This run uses the IHP SG13G2 PDK with a modified .lib file. The gates' delay, capacitance and power values were changed, so the results differ from those of the original IHP SG13G2. The other PDK files (.lef, .gds, wire RC) are unchanged.

<file path="src/rtl/seq_divider_pkg.sv">
// Shared definitions for the sequential restoring divider.
//   DIV_WIDTH     default operand/result width
//   DIV_CNT_W     default iteration counter width (2**DIV_CNT_W > DIV_WIDTH)
//   div_state_t   controller state encoding
//   DBZ_QUOTIENT  quotient reported for a zero divisor (all ones, default width)
package seq_divider_pkg;

   localparam int unsigned DIV_WIDTH = 16;
   localparam int unsigned DIV_CNT_W = 5;

   typedef enum logic [1:0] {
      IDLE = 2'd0,
      RUN  = 2'd1,
      DONE = 2'd2
   } div_state_t;

   localparam logic [DIV_WIDTH-1:0] DBZ_QUOTIENT = '1;

endpackage

</file>
<file path="src/rtl/div_sub_step.sv">
// One restoring-division trial subtract, evaluated WIDTH+1 bits wide so the
// top bit is the borrow.
//   shifted  partial remainder after the left shift (WIDTH bits)
//   divisor  latched divisor
//   diff     low WIDTH bits of shifted - divisor
//   borrow   1 when divisor > shifted (trial fails, restore)
module div_sub_step #(
   parameter int unsigned WIDTH = 16
) (
   input  logic [WIDTH-1:0] shifted,
   input  logic [WIDTH-1:0] divisor,
   output logic [WIDTH-1:0] diff,
   output logic             borrow
);

   logic [WIDTH:0] trial;

   assign trial  = {1'b0, shifted} - {1'b0, divisor};
   assign diff   = trial[WIDTH-1:0];
   assign borrow = trial[WIDTH];

endmodule

</file>
<file path="src/rtl/seq_divider.sv">
// Multi-cycle unsigned restoring divider, one quotient bit per clock.
//   clk, rst      rising-edge clock, asynchronous active-high reset
//   start         request, sampled only in IDLE or DONE
//   dividend      numerator, captured on the accepting edge
//   divisor       denominator, captured on the accepting edge
//   quotient      registered result, held until the next result load
//   remainder     registered result, held until the next result load
//   busy          high while iterating
//   done          one-cycle pulse when results become valid
//   div_by_zero   flag for the last result, valid with done and held after
module seq_divider
   import seq_divider_pkg::*;
#(
   parameter int unsigned WIDTH = DIV_WIDTH,
   parameter int unsigned CNT_W = DIV_CNT_W
) (
   input  logic             clk,
   input  logic             rst,
   input  logic             start,
   input  logic [WIDTH-1:0] dividend,
   input  logic [WIDTH-1:0] divisor,
   output logic [WIDTH-1:0] quotient,
   output logic [WIDTH-1:0] remainder,
   output logic             busy,
   output logic             done,
   output logic             div_by_zero
);

   div_state_t       state;
   logic [CNT_W-1:0] cnt;
   logic [WIDTH-1:0] shreg;     // dividend bits shift out the top, quotient bits in the bottom
   logic [WIDTH-1:0] dvsr;
   // Before the last iteration the partial remainder is below 2**(WIDTH-1)
   // (it never exceeds the dividend bits consumed so far), so its top bit is
   // not stored; only the final step can produce a full-width remainder.
   logic [WIDTH-2:0] prem;

   logic [WIDTH-1:0] shifted;
   logic [WIDTH-1:0] diff;
   logic             borrow;
   logic             qbit;
   logic [WIDTH-1:0] prem_nxt;

   // Trial subtract for the current iteration
   assign shifted  = {prem, shreg[WIDTH-1]};
   assign qbit     = ~borrow;
   assign prem_nxt = borrow ? shifted : diff;

   div_sub_step #(
      .WIDTH (WIDTH)
   ) u_sub_step (
      .shifted (shifted),
      .divisor (dvsr),
      .diff    (diff),
      .borrow  (borrow)
   );

   // Controller, datapath registers and registered outputs
   always_ff @(posedge clk or posedge rst) begin
      if (rst) begin
         state       <= IDLE;
         cnt         <= '0;
         shreg       <= '0;
         dvsr        <= '0;
         prem        <= '0;
         quotient    <= '0;
         remainder   <= '0;
         busy        <= 1'b0;
         done        <= 1'b0;
         div_by_zero <= 1'b0;
      end else begin
         done <= 1'b0;
         unique case (state)
            IDLE, DONE: begin
               if (start) begin
                  if (divisor != '0) begin
                     shreg <= dividend;
                     dvsr  <= divisor;
                     prem  <= '0;
                     cnt   <= CNT_W'(WIDTH - 1);
                     busy  <= 1'b1;
                     state <= RUN;
                  end else begin
                     // Zero divisor: report immediately, no iteration
                     quotient    <= '1;
                     remainder   <= dividend;
                     div_by_zero <= 1'b1;
                     done        <= 1'b1;
                     state       <= DONE;
                  end
               end else begin
                  state <= IDLE;
               end
            end
            RUN: begin
               shreg <= {shreg[WIDTH-2:0], qbit};
               prem  <= prem_nxt[WIDTH-2:0];
               cnt   <= cnt - CNT_W'(1);
               if (cnt == '0) begin
                  quotient    <= {shreg[WIDTH-2:0], qbit};
                  remainder   <= prem_nxt;
                  div_by_zero <= 1'b0;
                  done        <= 1'b1;
                  busy        <= 1'b0;
                  state       <= DONE;
               end
            end
            default: state <= IDLE;
         endcase
      end
   end

endmodule
</file>
<file path="config.mk">
export PLATFORM = ihp-sg13g2
export DESIGN_NAME = seq_divider
export DESIGN_NICKNAME = d
export VERILOG_FILES = /design/src/rtl/seq_divider_pkg.sv /design/src/rtl/div_sub_step.sv /design/src/rtl/seq_divider.sv
export SDC_FILE = /design/constraint.sdc
export NUM_CORES = 1
export LEC_CHECK = 0
export BUFFER_PORTS_ARGS = -buffer_cell sg13g2_buf_2
export CAP_MARGIN = 5
export CELL_PAD_IN_SITES_DETAIL_PLACEMENT = 0
export CELL_PAD_IN_SITES_GLOBAL_PLACEMENT = 2
export CORE_UTILIZATION = 35
export CTS_BUF_LIST = sg13g2_buf_4 sg13g2_buf_8
export DETAILED_ROUTE_END_ITERATION = 7
export LIB_FILES = /design/modified/sg13g2_stdcell_typ_1p20V_25C.lib
export PLACE_DENSITY = 0.8
export SLEW_MARGIN = 20
export SYNTH_ARGS = -nofsm -noshare
export SYNTH_HDL_FRONTEND = slang
export SYNTH_SLANG_ARGS = --single-unit
</file>
<file path="constraint.sdc">
create_clock -name clk -period 1.5 [get_ports clk]
set_input_delay 0.225 -clock clk [delete_from_list [all_inputs] [get_ports clk]]
set_output_delay 0.225 -clock clk [all_outputs]
set_load 0.1 [all_outputs]
</file>
<file path="ihp-sg13g2_excerpts/config.mk">
# From ihp-sg13g2/config.mk (excerpt)
# A value set with ?= is a default, which the design's own settings replace.
export DONT_USE_CELLS += \
sg13g2_lgcp_1 \
sg13g2_sighold \
sg13g2_slgcp_1 \
sg13g2_dfrbp_2
export MIN_ROUTING_LAYER    ?= Metal2
export MAX_ROUTING_LAYER    ?= Metal5
</file>
<file path="ihp-sg13g2_excerpts/tech.lef">
# From ihp-sg13g2/lef/sg13g2_tech.lef (excerpt)
LAYER Metal1
  TYPE ROUTING ;
  DIRECTION HORIZONTAL ;
  PITCH 0.42 ;
  WIDTH 0.16 ;
END Metal1
LAYER Metal2
  TYPE ROUTING ;
  DIRECTION VERTICAL ;
  PITCH 0.48 ;
  WIDTH 0.20 ;
END Metal2
LAYER Metal3
  TYPE ROUTING ;
  DIRECTION HORIZONTAL ;
  PITCH 0.42 ;
  WIDTH 0.20 ;
END Metal3
LAYER Metal4
  TYPE ROUTING ;
  DIRECTION VERTICAL ;
  PITCH 0.48 ;
  WIDTH 0.20 ;
END Metal4
LAYER Metal5
  TYPE ROUTING ;
  DIRECTION HORIZONTAL ;
  PITCH 0.42 ;
  WIDTH 0.20 ;
END Metal5
# From ihp-sg13g2/lef/sg13g2_stdcell.lef (excerpt)
SITE CoreSite
  CLASS CORE ;
  SIZE 0.48 BY 3.78 ;
END CoreSite
</file>
<file path="ihp-sg13g2_excerpts/setRC.tcl">
# From ihp-sg13g2/setRC.tcl (excerpt)
# Resistance in kohm and capacitance in pF, per um of wire. Final timing uses extracted values instead.
set_layer_rc -layer Metal2 -resistance 2.53519E-03 -capacitance 1.69121E-04
set_layer_rc -layer Metal3 -resistance 1.54329E-03 -capacitance 1.82832E-04
set_layer_rc -layer Metal4 -resistance 6.31424E-04 -capacitance 1.66454E-04
set_layer_rc -layer Metal5 -resistance 6.84051E-04 -capacitance 8.57431E-05
set_wire_rc -signal -resistance 2.07259E-03 -capacitance 1.73072E-04
set_wire_rc -clock -resistance 2.48603E-03 -capacitance 1.44812E-04
</file>
<file path="ihp-sg13g2_excerpts/modified/cells.lib">
/* modified .lib: these are not the original PDK's values */
/* An excerpt, not the whole library; the values are the modified ones that the flow read. It holds,
   for a selection of cell families, the type with the most total area after synthesis of run 1. It
   also covers part of the worst setup path after layout of run 1. Delay tables are given for some
   arcs of that path, cut to the rows and columns near its slews and loads. Where several tables fit
   an arc's edges, the slowest sets its delay; tables that set no delay on this path are left out.
   Further tables are examples, with their first few index points only. Everything else is left out.
   */
/* /design/modified/sg13g2_stdcell_typ_1p20V_25C.lib (modified) */
library (sg13g2_stdcell_typ_1p20V_25C) {
  delay_model : table_lookup;
  capacitive_load_unit (1,pf);
  leakage_power_unit : "1pW";
  time_unit : "1ns";
  voltage_unit : "1V";
  input_threshold_pct_fall : 50;
  input_threshold_pct_rise : 50;
  nom_voltage : 1.2;
  output_threshold_pct_fall : 50;
  output_threshold_pct_rise : 50;
  slew_lower_threshold_pct_fall : 20;
  slew_lower_threshold_pct_rise : 20;
  slew_upper_threshold_pct_fall : 80;
  slew_upper_threshold_pct_rise : 80;
  power_lut_template (POWER_7x7ds1) {
    variable_1 : input_transition_time;
    variable_2 : total_output_net_capacitance;
  }
  lu_table_template (TIMING_DELAY_7x7ds1) {
    variable_1 : input_net_transition;
    variable_2 : total_output_net_capacitance;
  }
  power_lut_template (passive_POWER_7x1ds1) {
    variable_1 : input_transition_time;
  }
  cell (sg13g2_a22oi_1) {
    area : 10.8486;
    cell_leakage_power : 93.0396;
    pin (Y) {
      direction : "output";
      function : "!((A1*A2)+(B1*B2))";
      max_capacitance : 0.3;
      timing () {
        related_pin : "A1";
        timing_sense : negative_unate;
        timing_type : combinational;
        when : "(A2 * B1)";
        cell_fall (TIMING_DELAY_7x7ds1) {
          index_1 ("0.0186, 0.0966");
          index_2 ("0.001, 0.0234");
          values ( \
            "0.0289177, 0.0907855", \
            "0.049456, 0.118111" \
          );
        }
      }
    }
    pin (A1) {
      direction : "input";
      capacitance : 0.00285532;
    }
    pin (A2) {
      direction : "input";
      capacitance : 0.00284803;
    }
    pin (B1) {
      direction : "input";
      capacitance : 0.00279484;
    }
    pin (B2) {
      direction : "input";
      capacitance : 0.00277416;
    }
  }
  cell (sg13g2_and2_2) {
    area : 10.8864;
    pin (X) {
      direction : "output";
      function : "(A*B)";
      max_capacitance : 0.6;
      timing () {
        related_pin : "B";
        timing_sense : positive_unate;
        timing_type : combinational;
        cell_rise (TIMING_DELAY_7x7ds1) {
          index_1 ("0.174, 0.3294");
          index_2 ("0.001, 0.0468");
          values ( \
            "0.10701, 0.16643", \
            "0.134404, 0.196555" \
          );
        }
      }
    }
    pin (A) {
      direction : "input";
      capacitance : 0.00256403;
    }
    pin (B) {
      direction : "input";
      capacitance : 0.00257875;
    }
  }
  cell (sg13g2_and3_1) {
    area : 12.7008;
    cell_leakage_power : 52.7983;
    pin (X) {
      direction : "output";
      function : "(A*B*C)";
      max_capacitance : 0.3;
    }
    pin (A) {
      direction : "input";
      capacitance : 0.00256108;
    }
    pin (B) {
      direction : "input";
      capacitance : 0.00253955;
    }
    pin (C) {
      direction : "input";
      capacitance : 0.0025477;
    }
  }
  cell (sg13g2_buf_1) {
    area : 7.2576;
    cell_leakage_power : 44.1268;
    pin (X) {
      direction : "output";
      function : "A";
      max_capacitance : 0.3;
    }
    pin (A) {
      direction : "input";
      capacitance : 0.00194652;
    }
  }
  cell (sg13g2_buf_2) {
    area : 9.072;
    pin (X) {
      direction : "output";
      function : "A";
      max_capacitance : 0.6;
      timing () {
        related_pin : "A";
        timing_sense : positive_unate;
        timing_type : combinational;
        cell_rise (TIMING_DELAY_7x7ds1) {
          index_1 ("0.0186, 0.0966, 0.174");
          index_2 ("0.001, 0.0468");
          values ( \
            "0.0521435, 0.117368", \
            "0.0869628, 0.153192", \
            "0.109492, 0.177099" \
          );
        }
      }
    }
    pin (A) {
      direction : "input";
      capacitance : 0.00225256;
    }
  }
  cell (sg13g2_dfrbpq_1) {
    area : 48.9888;
    cell_leakage_power : 290.994;
    pin (Q) {
      direction : "output";
      function : "IQ";
      max_capacitance : 0.3;
      timing () {
        related_pin : "CLK";
        timing_sense : non_unate;
        timing_type : rising_edge;
        cell_rise (TIMING_DELAY_7x7ds1) {
          index_1 ("0.0186, 0.0966, 0.174");
          index_2 ("0.001, 0.0234, 0.039");
          values ( \
            "0.123486, 0.175029, 0.209249", \
            "0.153168, 0.205165, 0.239476", \
            "0.173446, 0.225348, 0.25965" \
          );
        }
      }
    }
    pin (CLK) {
      direction : "input";
      capacitance : 0.00304665;
      internal_power () {
        rise_power (passive_POWER_7x1ds1) {
          index_1 ("0.0186, 0.0966");
          values ( \
            "0.0202156, 0.0195087" \
          );
        }
      }
    }
    pin (D) {
      direction : "input";
      capacitance : 0.00156158;
    }
    pin (RESET_B) {
      direction : "input";
      capacitance : 0.00559533;
    }
    ff (IQ,IQN) {
      clear : "RESET_B'";
      clocked_on : "CLK";
      next_state : "D";
    }
  }
  cell (sg13g2_inv_1) {
    area : 5.4432;
    cell_leakage_power : 22.6812;
    pin (Y) {
      direction : "output";
      function : "!(A)";
      max_capacitance : 0.3;
      timing () {
        related_pin : "A";
        timing_sense : negative_unate;
        timing_type : combinational;
        cell_rise (TIMING_DELAY_7x7ds1) {
          index_1 ("0.0186, 0.0966, 0.174");
          index_2 ("0.001, 0.0234, 0.039");
          values ( \
            "0.0148066, 0.0611258, 0.0922586", \
            "0.02868, 0.0917129, 0.124086", \
            "0.0356107, 0.115942, 0.152091" \
          );
        }
      }
    }
    pin (A) {
      direction : "input";
      capacitance : 0.00237998;
    }
  }
  cell (sg13g2_mux2_1) {
    area : 18.144;
    cell_leakage_power : 105.926;
    pin (X) {
      direction : "output";
      function : "(!S*A0)+(S*A1)";
      max_capacitance : 0.3;
      timing () {
        related_pin : "A0";
        timing_sense : positive_unate;
        timing_type : combinational;
        cell_rise (TIMING_DELAY_7x7ds1) {
          index_1 ("0.0186, 0.0966, 0.174");
          index_2 ("0.001, 0.0234, 0.039");
          values ( \
            "0.0505456, 0.0957274, 0.124127", \
            "0.0732667, 0.118661, 0.147123", \
            "0.0887282, 0.134694, 0.163247" \
          );
        }
      }
    }
    pin (A0) {
      direction : "input";
      capacitance : 0.002002;
    }
    pin (A1) {
      direction : "input";
      capacitance : 0.00207692;
    }
    pin (S) {
      direction : "input";
      capacitance : 0.00363622;
    }
  }
  cell (sg13g2_nand2_1) {
    area : 7.2576;
    cell_leakage_power : 49.5598;
    pin (Y) {
      direction : "output";
      function : "!(A*B)";
      max_capacitance : 0.3;
      internal_power () {
        related_pin : "B";
        rise_power (POWER_7x7ds1) {
          index_1 ("0.0186, 0.0966, 0.174");
          index_2 ("0.001, 0.0234, 0.039");
          values ( \
            "0.00212915, 0.00229019, 0.00226325", \
            "0.00196264, 0.0021416, 0.00214727", \
            "0.00208962, 0.00207429, 0.00211479" \
          );
        }
      }
    }
    pin (A) {
      direction : "input";
      capacitance : 0.00308795;
    }
    pin (B) {
      direction : "input";
      capacitance : 0.00318659;
    }
  }
  cell (sg13g2_nand4_1) {
    area : 10.8864;
    pin (Y) {
      direction : "output";
      function : "!(A*B*C*D)";
      max_capacitance : 0.3;
      timing () {
        related_pin : "B";
        timing_sense : negative_unate;
        timing_type : combinational;
        cell_fall (TIMING_DELAY_7x7ds1) {
          index_1 ("0.0186, 0.0966");
          index_2 ("0.001, 0.0234, 0.039");
          values ( \
            "0.070511, 0.246706, 0.367817", \
            "0.0961335, 0.278413, 0.400117" \
          );
        }
      }
    }
    pin (A) {
      direction : "input";
      capacitance : 0.003072;
    }
    pin (B) {
      direction : "input";
      capacitance : 0.00322106;
    }
    pin (C) {
      direction : "input";
      capacitance : 0.0032411;
    }
    pin (D) {
      direction : "input";
      capacitance : 0.00320929;
    }
  }
  cell (sg13g2_nor2_1) {
    area : 7.2576;
    cell_leakage_power : 36.4863;
    pin (Y) {
      direction : "output";
      function : "!(A+B)";
      max_capacitance : 0.3;
    }
    pin (A) {
      direction : "input";
      capacitance : 0.00285824;
    }
    pin (B) {
      direction : "input";
      capacitance : 0.00274392;
    }
  }
  cell (sg13g2_nor2b_2) {
    area : 12.7008;
    pin (Y) {
      direction : "output";
      function : "!(A+!B_N)";
      max_capacitance : 0.6;
      timing () {
        related_pin : "B_N";
        timing_sense : positive_unate;
        timing_type : combinational;
        cell_rise (TIMING_DELAY_7x7ds1) {
          index_1 ("0.0186, 0.0966");
          index_2 ("0.001, 0.0468");
          values ( \
            "0.0518478, 0.141228", \
            "0.0769454, 0.166404" \
          );
        }
      }
    }
    pin (A) {
      direction : "input";
      capacitance : 0.00533135;
    }
    pin (B_N) {
      direction : "input";
      capacitance : 0.00251964;
    }
  }
  cell (sg13g2_o21ai_1) {
    area : 9.072;
    cell_leakage_power : 92.4472;
    pin (Y) {
      direction : "output";
      function : "!((A1+A2)*B1)";
      max_capacitance : 0.3;
      timing () {
        related_pin : "A1";
        timing_sense : negative_unate;
        timing_type : combinational;
        cell_rise (TIMING_DELAY_7x7ds1) {
          index_1 ("0.0186, 0.0966");
          index_2 ("0.001, 0.0234, 0.039");
          values ( \
            "0.0655047, 0.219154, 0.324364", \
            "0.0934413, 0.250911, 0.356399" \
          );
        }
      }
      internal_power () {
        related_pin : "B1";
        rise_power (POWER_7x7ds1) {
          index_1 ("0.0186, 0.0966");
          index_2 ("0.001, 0.0234");
          values ( \
            "0.00253743, 0.0033069", \
            "0.00230764, 0.00295326" \
          );
        }
      }
    }
    pin (A1) {
      direction : "input";
      capacitance : 0.00242752;
    }
    pin (A2) {
      direction : "input";
      capacitance : 0.00240523;
    }
    pin (B1) {
      direction : "input";
      capacitance : 0.00231093;
    }
  }
  cell (sg13g2_or4_1) {
    area : 14.5152;
    cell_leakage_power : 93.0817;
    pin (X) {
      direction : "output";
      function : "(A+B+C+D)";
      max_capacitance : 0.3;
      timing () {
        related_pin : "A";
        timing_sense : positive_unate;
        timing_type : combinational;
        cell_rise (TIMING_DELAY_7x7ds1) {
          index_1 ("0.0186, 0.0966");
          index_2 ("0.001, 0.0234, 0.039");
          values ( \
            "0.0641725, 0.130331, 0.172307", \
            "0.105098, 0.171112, 0.213102" \
          );
        }
      }
    }
    pin (A) {
      direction : "input";
      capacitance : 0.00201852;
    }
    pin (B) {
      direction : "input";
      capacitance : 0.00194778;
    }
    pin (C) {
      direction : "input";
      capacitance : 0.00192222;
    }
    pin (D) {
      direction : "input";
      capacitance : 0.00185819;
    }
  }
  cell (sg13g2_xnor2_1) {
    area : 14.5152;
    cell_leakage_power : 118.808;
    pin (Y) {
      direction : "output";
      function : "!(A^B)";
      max_capacitance : 0.3;
      timing () {
        related_pin : "B";
        timing_sense : positive_unate;
        timing_type : combinational;
        when : "A";
        cell_fall (TIMING_DELAY_7x7ds1) {
          index_1 ("0.0186, 0.0966");
          index_2 ("0.001, 0.0234, 0.039");
          values ( \
            "0.0618683, 0.140343, 0.195058", \
            "0.0894039, 0.169954, 0.224858" \
          );
        }
      }
    }
    pin (A) {
      direction : "input";
      capacitance : 0.00539692;
    }
    pin (B) {
      direction : "input";
      capacitance : 0.00488478;
    }
  }
}
</file>
The following results are with the modified .lib, not the original.
After elaboration in Yosys (flattened, before gate mapping)
Index checks and enable logic that the tools add are counted.
{"block": "word_totals", "ff_bits": 89, "in_bits": 35, "out_inout_bits": 35, "elab_cells": 61}
{"block": "op_classes", "add_sub_neg": 2, "n_eq_ne": 6, "muxes": 33, "bitwise_logic": 1, "n_reduce_logical": 9}
{"operator": "16-bit 2-to-1 mux", "n": 9}
{"operator": "16-bit case mux with 2 select lines", "n": 3}
{"operator": "15-bit 2-to-1 mux", "n": 2}
{"operator": "15-bit case mux with 2 select lines", "n": 1}
{"operator": "16-bit by 16-bit subtractor with 17-bit output", "n": 1}
{"operator": "16-bit nonzero test", "n": 1}
{"operator": "5-bit 2-to-1 mux", "n": 2}
{"operator": "5-bit case mux with 2 select lines", "n": 1}
{"operator": "1-bit 2-to-1 mux", "n": 8}
{"operator": "2-bit inequality test, second input constant", "n": 4}
{"operator": "4-bit AND reduction", "n": 2}
{"operator": "2-bit 2-to-1 mux", "n": 3}
{"operator": "1-bit case mux with 2 select lines", "n": 3}
{"operator": "3-bit AND reduction", "n": 2}
{"operator": "5-bit logical NOT", "n": 1}
{"operator": "5-bit by 1-bit subtractor with 5-bit output, second input constant", "n": 1}
{"operator": "2-bit case mux with 2 select lines", "n": 1}
{"operator": "2-bit by 1-bit == test with 1-bit output, second input constant", "n": 1}
{"operator": "2-bit == test, second input constant", "n": 1}
{"operator": "2-bit logical NOT", "n": 1}
{"operator": "2-bit nonzero test", "n": 1}
{"operator": "2-bit OR reduction", "n": 1}
{"operator": "1-bit NOT", "n": 1}

Longest topological paths before layout
Gate-level depths: netlist of run 1.
{"block": "depth", "ltp_word": 4, "depth_mapped": 12, "depth_no_buf": 9}

Modules after synthesis
From an unflattened synthesis of run 1, not the netlist that was laid out.
{"block": "unflattened", "cells_unflattened": 566, "area_unflattened_um2": 9051.3}
{"module": "seq_divider", "n_inst": 1, "cells_each": 438, "area_each_um2": 7779.5, "seq_area_each_um2": 4360.0}
{"module": "div_sub_step", "n_inst": 1, "cells_each": 128, "area_each_um2": 1271.8, "seq_area_each_um2": 0.0}

Worst setup path before layout of run 1
Ideal clock, no wire load.
{"block": "synth_timing", "kind": "flip-flop to flip-flop", "from": "register dvsr[1]", "to": "register remainder[13]", "t_arrival_ns": 1.172, "t_required_ns": 1.404, "path_slack_ns": 0.232, "path_stages_with_launch": 13, "n_path_buf": 3, "period_less_slack_ns": 1.268, "path_cell_list": "dfrbpq_1 buf_8 nand2b_1 a22oi_1 a221oi_1 buf_2 nand2b_2 and3_1 a221oi_1 buf_8 o21ai_1 or4_1 nand4_1"}
{"block": "synth_via", "elab_chain_cells": 4}
{"element": "from (decl)", "line": "seq_divider.sv:32", "rtl": "logic [WIDTH-1:0] dvsr;"}
{"element": "from (signal assigned)", "line": "seq_divider.sv:78", "rtl": "dvsr <= divisor;"}
{"element": "16-bit by 16-bit subtractor with 17-bit output", "line": "div_sub_step.sv:18", "rtl": "assign trial = {1'b0, shifted} - {1'b0, divisor};"}
{"element": "16-bit 2-to-1 mux", "line": "seq_divider.sv:47", "rtl": "assign prem_nxt = borrow ? shifted : diff;"}
{"element": "16-bit 2-to-1 mux", "line": "seq_divider.sv:99", "rtl": "if (cnt == '0) begin"}
{"element": "16-bit case mux with 2 select lines", "line": "seq_divider.sv:73", "rtl": "unique case (state)"}
{"element": "to (signal assigned)", "line": "seq_divider.sv:86", "rtl": "remainder <= dividend;"}
{"element": "to (signal assigned)", "line": "seq_divider.sv:101", "rtl": "remainder <= prem_nxt;"}
{"element": "to (decl)", "line": "seq_divider.sv:23", "rtl": "output logic [WIDTH-1:0] remainder,"}
Every way passes these cells. The select of a mux whose other input is x is not followed.
A chain may end at the register's enable or synchronous reset.

Worst setup path after layout of run 1
{"block": "layout_timing", "from": "register dvsr[7]", "to": "register prem[12]"}
{"block": "layout_via", "elab_chain_cells": 3}
{"element": "16-bit by 16-bit subtractor with 17-bit output", "line": "div_sub_step.sv:18"}
{"element": "16-bit 2-to-1 mux", "line": "seq_divider.sv:47"}
{"element": "15-bit case mux with 2 select lines", "line": "seq_divider.sv:73"}
{"element": "to (signal assigned)", "line": "seq_divider.sv:97", "rtl": "prem <= prem_nxt[WIDTH-2:0];"}
{"element": "to (decl)", "line": "seq_divider.sv:36", "rtl": "logic [WIDTH-2:0] prem;"}
Every way passes these cells.

Use of the excerpt's cells after synthesis of run 1
{"cell": "dfrbpq_1", "n": 89, "total_area_um2": 4360.0}
{"cell": "o21ai_1", "n": 83, "total_area_um2": 753.0}
{"cell": "nand2_1", "n": 58, "total_area_um2": 420.9}
{"cell": "mux2_1", "n": 20, "total_area_um2": 362.9}
{"cell": "inv_1", "n": 53, "total_area_um2": 288.5}
{"cell": "a22oi_1", "n": 24, "total_area_um2": 260.4}
{"cell": "buf_1", "n": 35, "total_area_um2": 254.0}
{"cell": "xnor2_1", "n": 13, "total_area_um2": 188.7}
{"cell": "nor2_1", "n": 22, "total_area_um2": 159.7}
{"cell": "nand4_1", "n": 10, "total_area_um2": 108.9}
{"cell": "and3_1", "n": 7, "total_area_um2": 88.9}
{"cell": "buf_2", "n": 6, "total_area_um2": 54.4}
{"cell": "or4_1", "n": 3, "total_area_um2": 43.5}
{"cell": "nor2b_2", "n": 2, "total_area_um2": 25.4}
{"cell": "types not in the excerpt (20)", "n": 166, "total_area_um2": 1852.5}
{"cell": "all cells", "n": 591, "total_area_um2": 9221.7}

Worst setup path after layout of run 1, arc by arc
Loads are pin plus wire capacitance. Wire resistance can move a delay away from a plain table lookup.
{"block": "layout_launch", "kind": "flip-flop to flip-flop", "launch_clk_at_ns": 0.2045}
{"cell": "dfrbpq_1", "pins": "CLK->Q", "edges": "rise->rise", "wire_delay_in_ns": 0.0000, "input_transition_ns": 0.0299, "fanout": 4, "load_cap_pF": 0.0163, "arc_delay_ns": 0.1630, "out_arrival_ns": 0.3674}
{"cell": "nor2b_2", "pins": "B_N->Y", "edges": "rise->rise", "wire_delay_in_ns": 0.0000, "input_transition_ns": 0.0586, "fanout": 6, "load_cap_pF": 0.0209, "arc_delay_ns": 0.1034, "out_arrival_ns": 0.4709}
{"cell": "nor2_1", "pins": "B->Y", "edges": "rise->fall", "wire_delay_in_ns": 0.0002, "input_transition_ns": 0.0683, "fanout": 1, "load_cap_pF": 0.0032, "arc_delay_ns": 0.0278, "out_arrival_ns": 0.4988}
{"cell": "o21ai_1", "pins": "A1->Y", "edges": "fall->rise", "wire_delay_in_ns": 0.0000, "input_transition_ns": 0.0189, "fanout": 4, "load_cap_pF": 0.0171, "arc_delay_ns": 0.1757, "out_arrival_ns": 0.6746}
{"cell": "and2_2", "pins": "B->X", "edges": "rise->rise", "wire_delay_in_ns": 0.0003, "input_transition_ns": 0.1918, "fanout": 5, "load_cap_pF": 0.0145, "arc_delay_ns": 0.1276, "out_arrival_ns": 0.8025}
{"cell": "buf_1", "pins": "A->X", "edges": "rise->rise", "wire_delay_in_ns": 0.0001, "input_transition_ns": 0.0367, "fanout": 1, "load_cap_pF": 0.0043, "arc_delay_ns": 0.0625, "out_arrival_ns": 0.8651}
{"cell": "nand4_1", "pins": "B->Y", "edges": "rise->fall", "wire_delay_in_ns": 0.0000, "input_transition_ns": 0.0259, "fanout": 1, "load_cap_pF": 0.0055, "arc_delay_ns": 0.1084, "out_arrival_ns": 0.9736}
{"cell": "o21ai_1", "pins": "B1->Y", "edges": "fall->rise", "wire_delay_in_ns": 0.0001, "input_transition_ns": 0.0980, "fanout": 1, "load_cap_pF": 0.0086, "arc_delay_ns": 0.0817, "out_arrival_ns": 1.0554}
{"cell": "buf_2", "pins": "A->X", "edges": "rise->rise", "wire_delay_in_ns": 0.0001, "input_transition_ns": 0.1144, "fanout": 7, "load_cap_pF": 0.0296, "arc_delay_ns": 0.1332, "out_arrival_ns": 1.1888}
{"cell": "buf_1", "pins": "A->X", "edges": "rise->rise", "wire_delay_in_ns": 0.0002, "input_transition_ns": 0.0664, "fanout": 1, "load_cap_pF": 0.0043, "arc_delay_ns": 0.0743, "out_arrival_ns": 1.2632}
{"cell": "a22oi_1", "pins": "A1->Y", "edges": "rise->fall", "wire_delay_in_ns": 0.0000, "input_transition_ns": 0.0269, "fanout": 1, "load_cap_pF": 0.0066, "arc_delay_ns": 0.0466, "out_arrival_ns": 1.3099}
{"cell": "xnor2_1", "pins": "B->Y", "edges": "fall->fall", "wire_delay_in_ns": 0.0001, "input_transition_ns": 0.0470, "fanout": 2, "load_cap_pF": 0.0118, "arc_delay_ns": 0.1098, "out_arrival_ns": 1.4198}
{"cell": "o21ai_1", "pins": "A2->Y", "edges": "fall->rise", "wire_delay_in_ns": 0.0002, "input_transition_ns": 0.0769, "fanout": 1, "load_cap_pF": 0.0027, "arc_delay_ns": 0.0908, "out_arrival_ns": 1.5108}
{"block": "layout_path_end", "t_arrival_ns": 1.5108, "t_required_ns": 1.6062, "path_slack_ns": 0.0953}

The following results are with the modified .lib, not the original.
==> results.json, run 1 <==
{
  "status": "finished, violations left",
  "violations": "fanout limit",
  "clk_pin_slew_ns": 0.03,
  "routed_via_density": 6.19,
  "clockPowerShare": 0.103,
  "yosysSeqAreaShare": 0.473,
  "cts.sinks": 89,
  "crit_path_frequent_cell": "o21ai_1",
  "cts_buffers": 17,
  "h-tree-depth": 4,
  "cts_tree": "built",
  "p_per_area_nw_per_um2": 1530,
  "crit_cells": 12,
  "ys_warn_count": 1,
  "layout_min_cycle_time_ns": 1.40,
  "fp.dieH_um": 197,
  "slew_headroom": 0.837,
  "max_freq_mhz": 712,
  "peakVddDrop_mv": 19.9,
  "reg2reg_from": "dvsr[7]",
  "dr.max_layer_used": "Metal4",
  "num_rows": 42,
  "hold_buffers": 0,
  "syn_nets": 626,
  "critPathBufInv": 3,
  "ys_ff_latch": 89,
  "p_switching_uw": 4370,
  "synth_area_um2": 9220,
  "worst_pin_slew_ns": 0.410,
  "comb_power_share": 0.369,
  "critical-path-top-delay-family": "compound AO/OA/AOI/OAI gates",
  "grt_max_degree": 17,
  "track_usage": 0.0688,
  "drive_gt1_frac": 0.153,
  "antenna_found_initial": 0,
  "crit_chain": "nor2b_2 > nor2_1 > o21ai_1 > and2_2 > buf_1 > nand4_1 > o21ai_1 > buf_2 > buf_1 > a22oi_1 > xnor2_1 > o21ai_1",
  "dr.pass1.iters": 5,
  "worstPathMaxFanout": 7,
  "wl_metal4_um": 653,
  "clkLatencyLatePin_ns": 0.21,
  "cts_root_buf": "buf_8",
  "holdCritPathClass": "input port to register",
  "antennaDiodeCount": 0,
  "gp_congestion": 0.508,
  "grt_pass1_wl_um": 30600,
  "dieArea_um2": 38900,
  "wl_metal2_um": 10700,
  "worst-setup-path-type": "register to register",
  "ff2ff_setup_slack_ns": 0.1,
  "design_area_um2": 10600,
  "cap_violations": 0,
  "fin_util": 0.413,
  "syn_avg_cell_area_um2": 15.6,
  "final_common_cell": "buf_1",
  "skew_ns": 0.00747,
  "cp-startpoint": "dvsr[7]",
  "setup_ws_ns": 0.0953,
  "arrival_ns": 1.51,
  "cp.required_ns": 1.61,
  "slew_viol_final": 0,
  "hpwl_um": 15700,
  "drt_iter0_markers": 308,
  "routedWlPerCell_um": 27.1,
  "synth_cell_type_count": 34,
  "setup_viol": 0,
  "crit_slowest_cell": "o21ai_1",
  "core_area_um2": 25700,
  "setup_tns_ns": 0,
  "cp-end-kind": "register",
  "num_io_pins": 70,
  "dpl_cell_area_um2": 9930,
  "synthToLayoutAreaGrowth_pct": 15.1,
  "drv_fanout": 1,
  "synth.top_cell.area_share": 0.473,
  "finalHoldViolCount": 0,
  "seqPwrFrac": 0.528,
  "antenna_left": 0,
  "port_buffers": 69,
  "holdWs_ns": 0.165,
  "synth_top_cell_by_area": "dfrbpq_1",
  "p_leak_uw": 0.700,
  "route.metal3.wl_um": 8690,
  "fillers": 1652,
  "cp-endpoint": "prem[12]",
  "finalNetCount": 768,
  "start_kind": "register",
  "initial_core_util": 0.359,
  "r2r_end": "prem[12]",
  "synthCells": 591,
  "grt_pass1_vias": 4551,
  "die_w_um": 197,
  "p_int_uw": 11800,
  "dr_total_vias": 4569,
  "layout_common_cells": "buf_1 (95), dfrbpq_1 (88), o21ai_1 (83), buf_2 (78), nand2_1 (58)",
  "clock_path_buffers": 2,
  "drc_errors": 0,
  "gr-total-overflow": 0,
  "rr_worst_depth": 12,
  "pre_cts_ws_ns": 0.0746,
  "switching_share": 0.270,
  "postRouteWirelength_um": 20000,
  "ys_top_cells_by_area": "dfrbpq_1 (47%), o21ai_1 (8.2%), nand2_1 (4.6%)",
  "finalCritPeriodShare": 0.936,
  "num_tap_cells": 0,
  "max_stage_delay_ns": 0.18
}
==> repair_timing <==
action                                  4_1_cts  5_1_grt
setup buffers                                 0       25
endpoints found under the hold margin         0        0
endpoints found under the setup margin        0       24
gates resized for setup                       0        3
==> worst register-to-register path, stage by stage, from the launching register on <==
cell      delay (ns)
dfrbpq_1        0.16
nor2b_2         0.10
nor2_1          0.03
o21ai_1         0.18
and2_2          0.13
buf_1           0.06
nand4_1         0.11
o21ai_1         0.08
buf_2           0.13
buf_1           0.07
a22oi_1         0.05
xnor2_1         0.11
o21ai_1         0.09
==> layout make-up <==
class / instances / area [um2] / area share
timing repair buffer: 173 / 1400 / 0.132
sequential: 89 / 4360 / 0.411
inverter: 53 / 290 / 0.0273
clock buffer: 24 / 503 / 0.0473
multi-input combinational: 399 / 4060 / 0.383
==> through the flow <==
step	power, uW	instances
6_report	16200	738
4_1_cts	16000	714
3_3_place_gp	14200	690
5_1_grt	17000	738
3_5_place_dp	14300	690
2_1_floorplan	13300	591
==> metal layers <==
metal / track usage / vias to the layer above
Metal1: - / 2390
Metal2: 0.171 / 2050
Metal3: 0.110 / 129
Metal4: 0.000342 / 0
Metal5: 0 / -
==> how the worst min path moves through the flow <==
stage | to | startpoint | slack, ns | cells past startpoint
CTS | dvsr[9] | divisor[9] | 0.15 | 2
global placement | quotient[1] | quotient[1] | 0.20 | 2
global route | remainder[12] | dividend[12] | 0.14 | 3
detailed placement | quotient[1] | quotient[1] | 0.20 | 2
floorplan | cnt[3] | cnt[3] | 0.19 | 1
finish | remainder[11] | dividend[11] | 0.16 | 3
==> synth_stat cells, drive strengths merged <==
cell type  instances
a21o               5
a21oi             29
a221oi            11
a22oi             24
and2               6
and3               7
and4               4
buf               50
dfrbpq            89
inv               53
mux2              20
nand2             59
nand2b            23
nand3             24
nand3b             5
nand4             10
nor2              22
nor2b             18
nor3              12
nor4              10
o21ai             83
or3                2
or4                3
xnor2             13
xor2               9
==> power groups by stage <==
stage	registers (uW)	logic (uW)	clock network, uW
CTS	8560	5730	1710
global route	8640	6550	1800
detailed placement	8600	5710	0
global placement	8590	5650	0
finish	8550	5970	1670
floorplan	9230	4070	0
==> sequential cells by signal, summed over array words and instances (netlist names) <==
register	cells
done	1
state	2
quotient	16
dvsr	16
busy	1
remainder	16
div_by_zero	1
prem	15
cnt	5
shreg	16
==> cells by family (layout without fill, tap and decap cells) <==
family / Yosys count / in the layout / synth area share
AO/OA/AOI/OAI: 152 / 152 / 0.163
XOR/XNOR: 22 / 22 / 0.0346
buffers and inverters: 103 / 250 / 0.0872
flip-flops: 89 / 89 / 0.473
multiplexers: 20 / 20 / 0.0394
AND/OR/NAND/NOR: 205 / 205 / 0.203
No activity file was read; power rests on OpenSTA's default activity.
==> inputs of run 2 (changes only) <==
--- a/config.mk
+++ b/config.mk
@@ -14,6 +14,7 @@
 export DETAILED_ROUTE_END_ITERATION = 7
 export LIB_FILES = /design/modified/sg13g2_stdcell_typ_1p20V_25C.lib
 export PLACE_DENSITY = 0.8
+export REMOVE_ABC_BUFFERS = 1
 export SLEW_MARGIN = 20
 export SYNTH_ARGS = -nofsm -noshare
 export SYNTH_HDL_FRONTEND = slang
The following results are with the modified .lib, not the original.
==> run 2 against run 1 <==
The flow still finishes with violations (fanout limit); via count shrank 4.1%; clock power is essentially flat; power shrank 1.2%; count of clock-buffer cells in the layout is the same; sequential share of layout area grew 0.74 points; first-iteration DRC count shrank 20%; register-to-register slack is essentially flat; largest power group unchanged; worst setup slack lost 0.0046 ns; combinational power shrank 3.7%; routed wire length shrank 3.8%; die area is the same.
==> results.json, run 2 (same netlist as run 1, synthesis figures left out) <==
{
  "status": "finished, violations left",
  "violations": "fanout limit",
  "antenna_left": 0,
  "core_area_um2": 25700,
  "skew_ns": 0.0163,
  "holdCritPathClass": "input port to register",
  "cts_buffers": 17,
  "finalCritPeriodShare": 0.939,
  "worst_pin_slew_ns": 0.270,
  "postRouteWirelength_um": 19300,
  "rr_worst_depth": 11,
  "cap_violations": 0,
  "drc_errors": 0,
  "gp_congestion": 0.499,
  "p_leak_uw": 0.710,
  "arrival_ns": 1.51,
  "comb_power_share": 0.359,
  "setup_tns_ns": 0,
  "drv_fanout": 1,
  "holdWs_ns": 0.167,
  "dr_total_vias": 4383,
  "cp-end-kind": "register",
  "crit_slowest_cell": "dfrbpq_1",
  "crit_cells": 11,
  "grt_pass1_wl_um": 30400,
  "worst-setup-path-type": "register to register",
  "min_path_cells": 3,
  "route.metal3.wl_um": 8680,
  "ff2ff_setup_slack_ns": 0.09,
  "cts_tree": "built",
  "grt_pass1_vias": 4570,
  "finalNetCount": 744,
  "num_rows": 42,
  "drt_iter0_markers": 245,
  "antenna_found_initial": 0,
  "seqPwrFrac": 0.536,
  "start_kind": "register",
  "routed_via_density": 6.14,
  "cts.sinks": 89,
  "finalHoldViolCount": 0,
  "critical-path-top-delay-family": "compound AO/OA/AOI/OAI gates",
  "grt_max_degree": 17,
  "final_common_cell": "dfrbpq_1",
  "worstPathMaxFanout": 7,
  "clock_path_buffers": 2,
  "fillers": 1646,
  "port_buffers": 69,
  "critPathBufInv": 2,
  "h-tree-depth": 4,
  "dr.pass1.iters": 4,
  "initial_core_util": 0.359,
  "track_usage": 0.0680,
  "cp-endpoint": "prem[9]",
  "cp.required_ns": 1.60,
  "max_freq_mhz": 710,
  "hold_buffers": 0,
  "wl_metal4_um": 331,
  "cp-startpoint": "dvsr[1]",
  "peakVddDrop_mv": 16.0,
  "antennaDiodeCount": 0,
  "clk_pin_slew_ns": 0.03,
  "wl_metal2_um": 10300,
  "clockPowerShare": 0.105,
  "num_io_pins": 70,
  "hpwl_um": 15500,
  "layout_min_cycle_time_ns": 1.41,
  "reg2reg_from": "dvsr[1]",
  "switching_share": 0.270,
  "r2r_end": "prem[9]",
  "routedWlPerCell_um": 27.0,
  "slew_viol_final": 0,
  "slew_headroom": 0.892,
  "num_tap_cells": 0,
  "max_stage_delay_ns": 0.18,
  "drive_gt1_frac": 0.150,
  "synthToLayoutAreaGrowth_pct": 13.1,
  "p_switching_uw": 4320,
  "fp.dieH_um": 197,
  "crit_chain": "nand2b_1 > a22oi_1 > a221oi_1 > nand2b_2 > and3_1 > a221oi_1 > buf_2 > buf_1 > o21ai_1 > xor2_1 > o21ai_1",
  "clkLatencyLatePin_ns": 0.21,
  "p_int_uw": 11700,
  "cts_root_buf": "buf_8",
  "dieArea_um2": 38900,
  "die_w_um": 197,
  "p_per_area_nw_per_um2": 1530,
  "layout_common_cells": "dfrbpq_1 (88), o21ai_1 (83), buf_2 (75), buf_1 (74), nand2_1 (58)",
  "setup_viol": 0,
  "gr-total-overflow": 0
}
run 2: final cells by class:
type,count,area (um2),share of cell area
inverters,53,288,0.0277
clock buffers,24,503,0.0482
flip-flops and latches,89,4360,0.418
multi-input cells,399,4060,0.389
repair buffers,149,1220,0.117
run 2: worst reg2reg max path: stages (launching register included):
cell and delay, ns:
dfrbpq_1 0.18, nand2b_1 0.10, a22oi_1 0.04, a221oi_1 0.14
nand2b_2 0.14, and3_1 0.10, a221oi_1 0.05, buf_2 0.12
buf_1 0.10, o21ai_1 0.12, xor2_1 0.14, o21ai_1 0.08
run 2: worst min path at each step:
stage,slack [ns],endpoint,startpoint
6_report,0.17,remainder[12],dividend[12]
5_1_grt,0.12,remainder[12],dividend[12]
4_1_cts,0.15,dvsr[5],divisor[5]
3_5_place_dp,0.20,quotient[9],quotient[9]
3_3_place_gp,0.20,cnt[3],cnt[3]
2_1_floorplan,0.19,cnt[3],cnt[3]
run 2: power groups by stage:
| stage | clock [uW] | combinational, uW | sequential [uW] |
|---|---|---|---|
| 3_3_place_gp | 0 | 5620 | 8630 |
| 6_report | 1670 | 5750 | 8580 |
| 4_1_cts | 1710 | 5710 | 8590 |
| 3_5_place_dp | 0 | 5690 | 8640 |
| 2_1_floorplan | 0 | 3470 | 9380 |
| 5_1_grt | 1800 | 6280 | 8670 |
run 2: metal layers:
metal | vias up | share of wire | GRT usage
Metal1 | 2351 | - | -
Metal2 | 1968 | 0.53 | 0.168
Metal3 | 64 | 0.45 | 0.110
Metal4 | 0 | 0.017 | 0
Metal5 | - | 0 | 0
run 2: metrics by stage:
stage	total power [uW]	instance area [um2]	std cells	worst slack, ns	util
4_1_cts	16000	10400	708	0.0644	0.404
2_1_floorplan	12800	8710	541	-0.992	-
5_1_grt	16700	10400	714	-0.0104	0.406
3_5_place_dp	14300	9880	684	0.0770	0.385
3_3_place_gp	14300	9880	684	0.128	0.385
6_report	16000	10400	714	0.0908	0.406
run 2: timing repair:
action	CTS	global route
resized for setup	0	1
setup endpoints to repair	0	11
setup buffers	0	6
==> inputs of run 3 (changes only) <==
--- a/config.mk
+++ b/config.mk
@@ -9,11 +9,11 @@
 export CAP_MARGIN = 5
 export CELL_PAD_IN_SITES_DETAIL_PLACEMENT = 0
 export CELL_PAD_IN_SITES_GLOBAL_PLACEMENT = 2
-export CORE_UTILIZATION = 35
+export CORE_UTILIZATION = 39
 export CTS_BUF_LIST = sg13g2_buf_4 sg13g2_buf_8
 export DETAILED_ROUTE_END_ITERATION = 7
 export LIB_FILES = /design/modified/sg13g2_stdcell_typ_1p20V_25C.lib
-export PLACE_DENSITY = 0.8
+export PLACE_DENSITY = 0.84
 export REMOVE_ABC_BUFFERS = 1
 export SLEW_MARGIN = 20
 export SYNTH_ARGS = -nofsm -noshare
==> constraint.sdc (replaced) <==
create_clock -name clk -period 1.4 [get_ports clk]
set_input_delay 0.21 -clock clk [delete_from_list [all_inputs] [get_ports clk]]
set_output_delay 0.21 -clock clk [all_outputs]
set_load 0.1 [all_outputs]
The following results are with the modified .lib, not the original.
==> run 3 against run 2 <==
The flow still finishes with violations (fanout limit); sequential share of layout area is 0.56 points lower; flip-flop and latch count unchanged; clock skew is 0.010 ns lower; largest cell class unchanged; highest routed layer unchanged.
==> results.json, run 3 (same netlist as run 1, synthesis figures left out) <==
{
  "status": "finished, violations left",
  "violations": "fanout limit",
  "grt_pass1_wl_um": 31500,
  "track_usage": 0.0768,
  "p_switching_uw": 4710,
  "slew_headroom": 0.863,
  "routed_via_density": 6.30,
  "dieArea_um2": 35600,
  "setup_viol": 0,
  "die_w_um": 189,
  "antennaDiodeCount": 0,
  "num_tap_cells": 0,
  "arrival_ns": 1.40,
  "clk_pin_slew_ns": 0.03,
  "num_rows": 40,
  "crit_chain": "nand2b_1 > a221oi_1 > a221oi_1 > nand2b_2 > and3_1 > a221oi_1 > buf_2 > buf_2 > o21ai_1 > xor2_1 > o21ai_1",
  "cp-startpoint": "prem[2]",
  "seqPwrFrac": 0.526,
  "reg2reg_from": "prem[2]",
  "fillers": 1450,
  "max_freq_mhz": 769,
  "ff2ff_setup_slack_ns": 0.1,
  "drive_gt1_frac": 0.166,
  "cts.sinks": 89,
  "gp_congestion": 0.502,
  "cp-endpoint": "remainder[9]",
  "holdWs_ns": 0.153,
  "peakVddDrop_mv": 16.5,
  "routedWlPerCell_um": 27.1,
  "dr_total_vias": 4595,
  "finalCritPeriodShare": 0.929,
  "drv_fanout": 1,
  "grt_max_degree": 17,
  "cp.required_ns": 1.50,
  "crit_slowest_cell": "dfrbpq_1",
  "slew_viol_final": 0,
  "drc_errors": 0,
  "layout.area.seq_um2": 4370,
  "cap_violations": 0,
  "hpwl_um": 15700,
  "h-tree-depth": 4,
  "multiInputGateArea_um2": 4060,
  "cts_tree": "built",
  "p_int_uw": 12700,
  "finalNetCount": 759,
  "grt_pass1_vias": 4680,
  "rsz0062_at_grt": "yes",
  "cts_root_buf": "buf_8",
  "critical-path-top-delay-family": "compound AO/OA/AOI/OAI gates",
  "max_stage_delay_ns": 0.18,
  "postRouteWirelength_um": 19800,
  "critPathBufInv": 2,
  "p_per_area_nw_per_um2": 1650,
  "cp-end-kind": "register",
  "antenna_left": 0,
  "skew_ns": 0.00607,
  "core_area_um2": 23200,
  "clkLatencyLatePin_ns": 0.21,
  "initial_core_util": 0.398,
  "crit_cells": 11,
  "clock_path_buffers": 2,
  "min-delay-start": "divisor[1]",
  "finalHoldViolCount": 0,
  "port_buffers": 69,
  "hold_buffers": 0,
  "synthToLayoutAreaGrowth_pct": 14.8,
  "worstPathMaxFanout": 7,
  "antenna_found_initial": 0,
  "setup_tns_ns": 0,
  "crit_path_frequent_cell": "a221oi_1",
  "dr.pass1.iters": 4,
  "rr_worst_depth": 11,
  "drt_iter0_markers": 317,
  "holdCritPathClass": "input port to register",
  "gr-total-overflow": 0,
  "fp.dieH_um": 189,
  "final_common_cell": "dfrbpq_1",
  "r2r_end": "remainder[9]",
  "layout_common_cells": "dfrbpq_1 (85), o21ai_1 (83), buf_2 (83), buf_1 (79), nand2_1 (58)",
  "switching_share": 0.270,
  "clockPowerShare": 0.103,
  "comb_power_share": 0.371,
  "start_kind": "register",
  "worst-setup-path-type": "register to register",
  "num_io_pins": 70,
  "worst_pin_slew_ns": 0.345,
  "layout_min_cycle_time_ns": 1.30,
  "p_leak_uw": 0.585,
  "cts_buffers": 17
}
==> run 3: cell count changes in the layout (fill, tap and decap cells not counted), sizes merged <==
cell,previous run,this run
buf,173,188
==> run 3: layout make-up <==
| class | instances | area share |
|---|---|---|
| clock buffer | 24 | 0.0475 |
| timing repair buffer | 164 | 0.129 |
| sequential | 89 | 0.413 |
| inverter | 53 | 0.0273 |
| multi-input combinational | 399 | 0.384 |
==> run 3: per-stage QoR <==
| stage | utilization | instance area (um2) | cells | setup slack [ns] | total power (uW) |
|---|---|---|---|---|---|
| final | 0.457 | 10600 | 729 | 0.0996 | 17400 |
| after global placement | 0.431 | 9980 | 696 | -0.00847 | 15400 |
| after global routing | 0.457 | 10600 | 729 | -0.0358 | 18200 |
| after floorplan | - | 8710 | 541 | -1.09 | 13800 |
| after CTS | 0.453 | 10500 | 720 | 0.0555 | 17300 |
| after detailed placement | 0.431 | 9980 | 696 | -0.0292 | 15500 |
==> run 3: power groups by stage <==
stage / Combinational, uW / Clock, uW / Sequential, uW
2_1_floorplan: 3720 / 0 / 10000
3_5_place_dp: 6270 / 0 / 9210
5_1_grt: 7060 / 1920 / 9250
4_1_cts: 6310 / 1820 / 9150
3_3_place_gp: 6190 / 0 / 9190
6_report: 6480 / 1790 / 9170
==> run 3: metal layers <==
layer,part of all wire,vias to the layer above,routed length [um],track usage
Metal1,-,2374,-,-
Metal2,0.53,2144,10500,0.188
Metal3,0.45,77,8970,0.126
Metal4,0.018,0,358,0
Metal5,0,-,0,0
==> run 3: worst min path at each step <==
stage	slack, ns	depth (start not counted)	end
2_1_floorplan	0.19	1	cnt[3]
3_3_place_gp	0.20	1	cnt[3]
3_5_place_dp	0.20	2	quotient[13]
4_1_cts	0.13	2	dvsr[1]
5_1_grt	0.12	2	dvsr[1]
6_report	0.15	2	dvsr[1]
==> run 3: repair_timing <==
action | 4_1_cts | 5_1_grt
setup buffers | 0 | 9
resized for setup | 0 | 9
endpoints found under the setup margin | 0 | 29
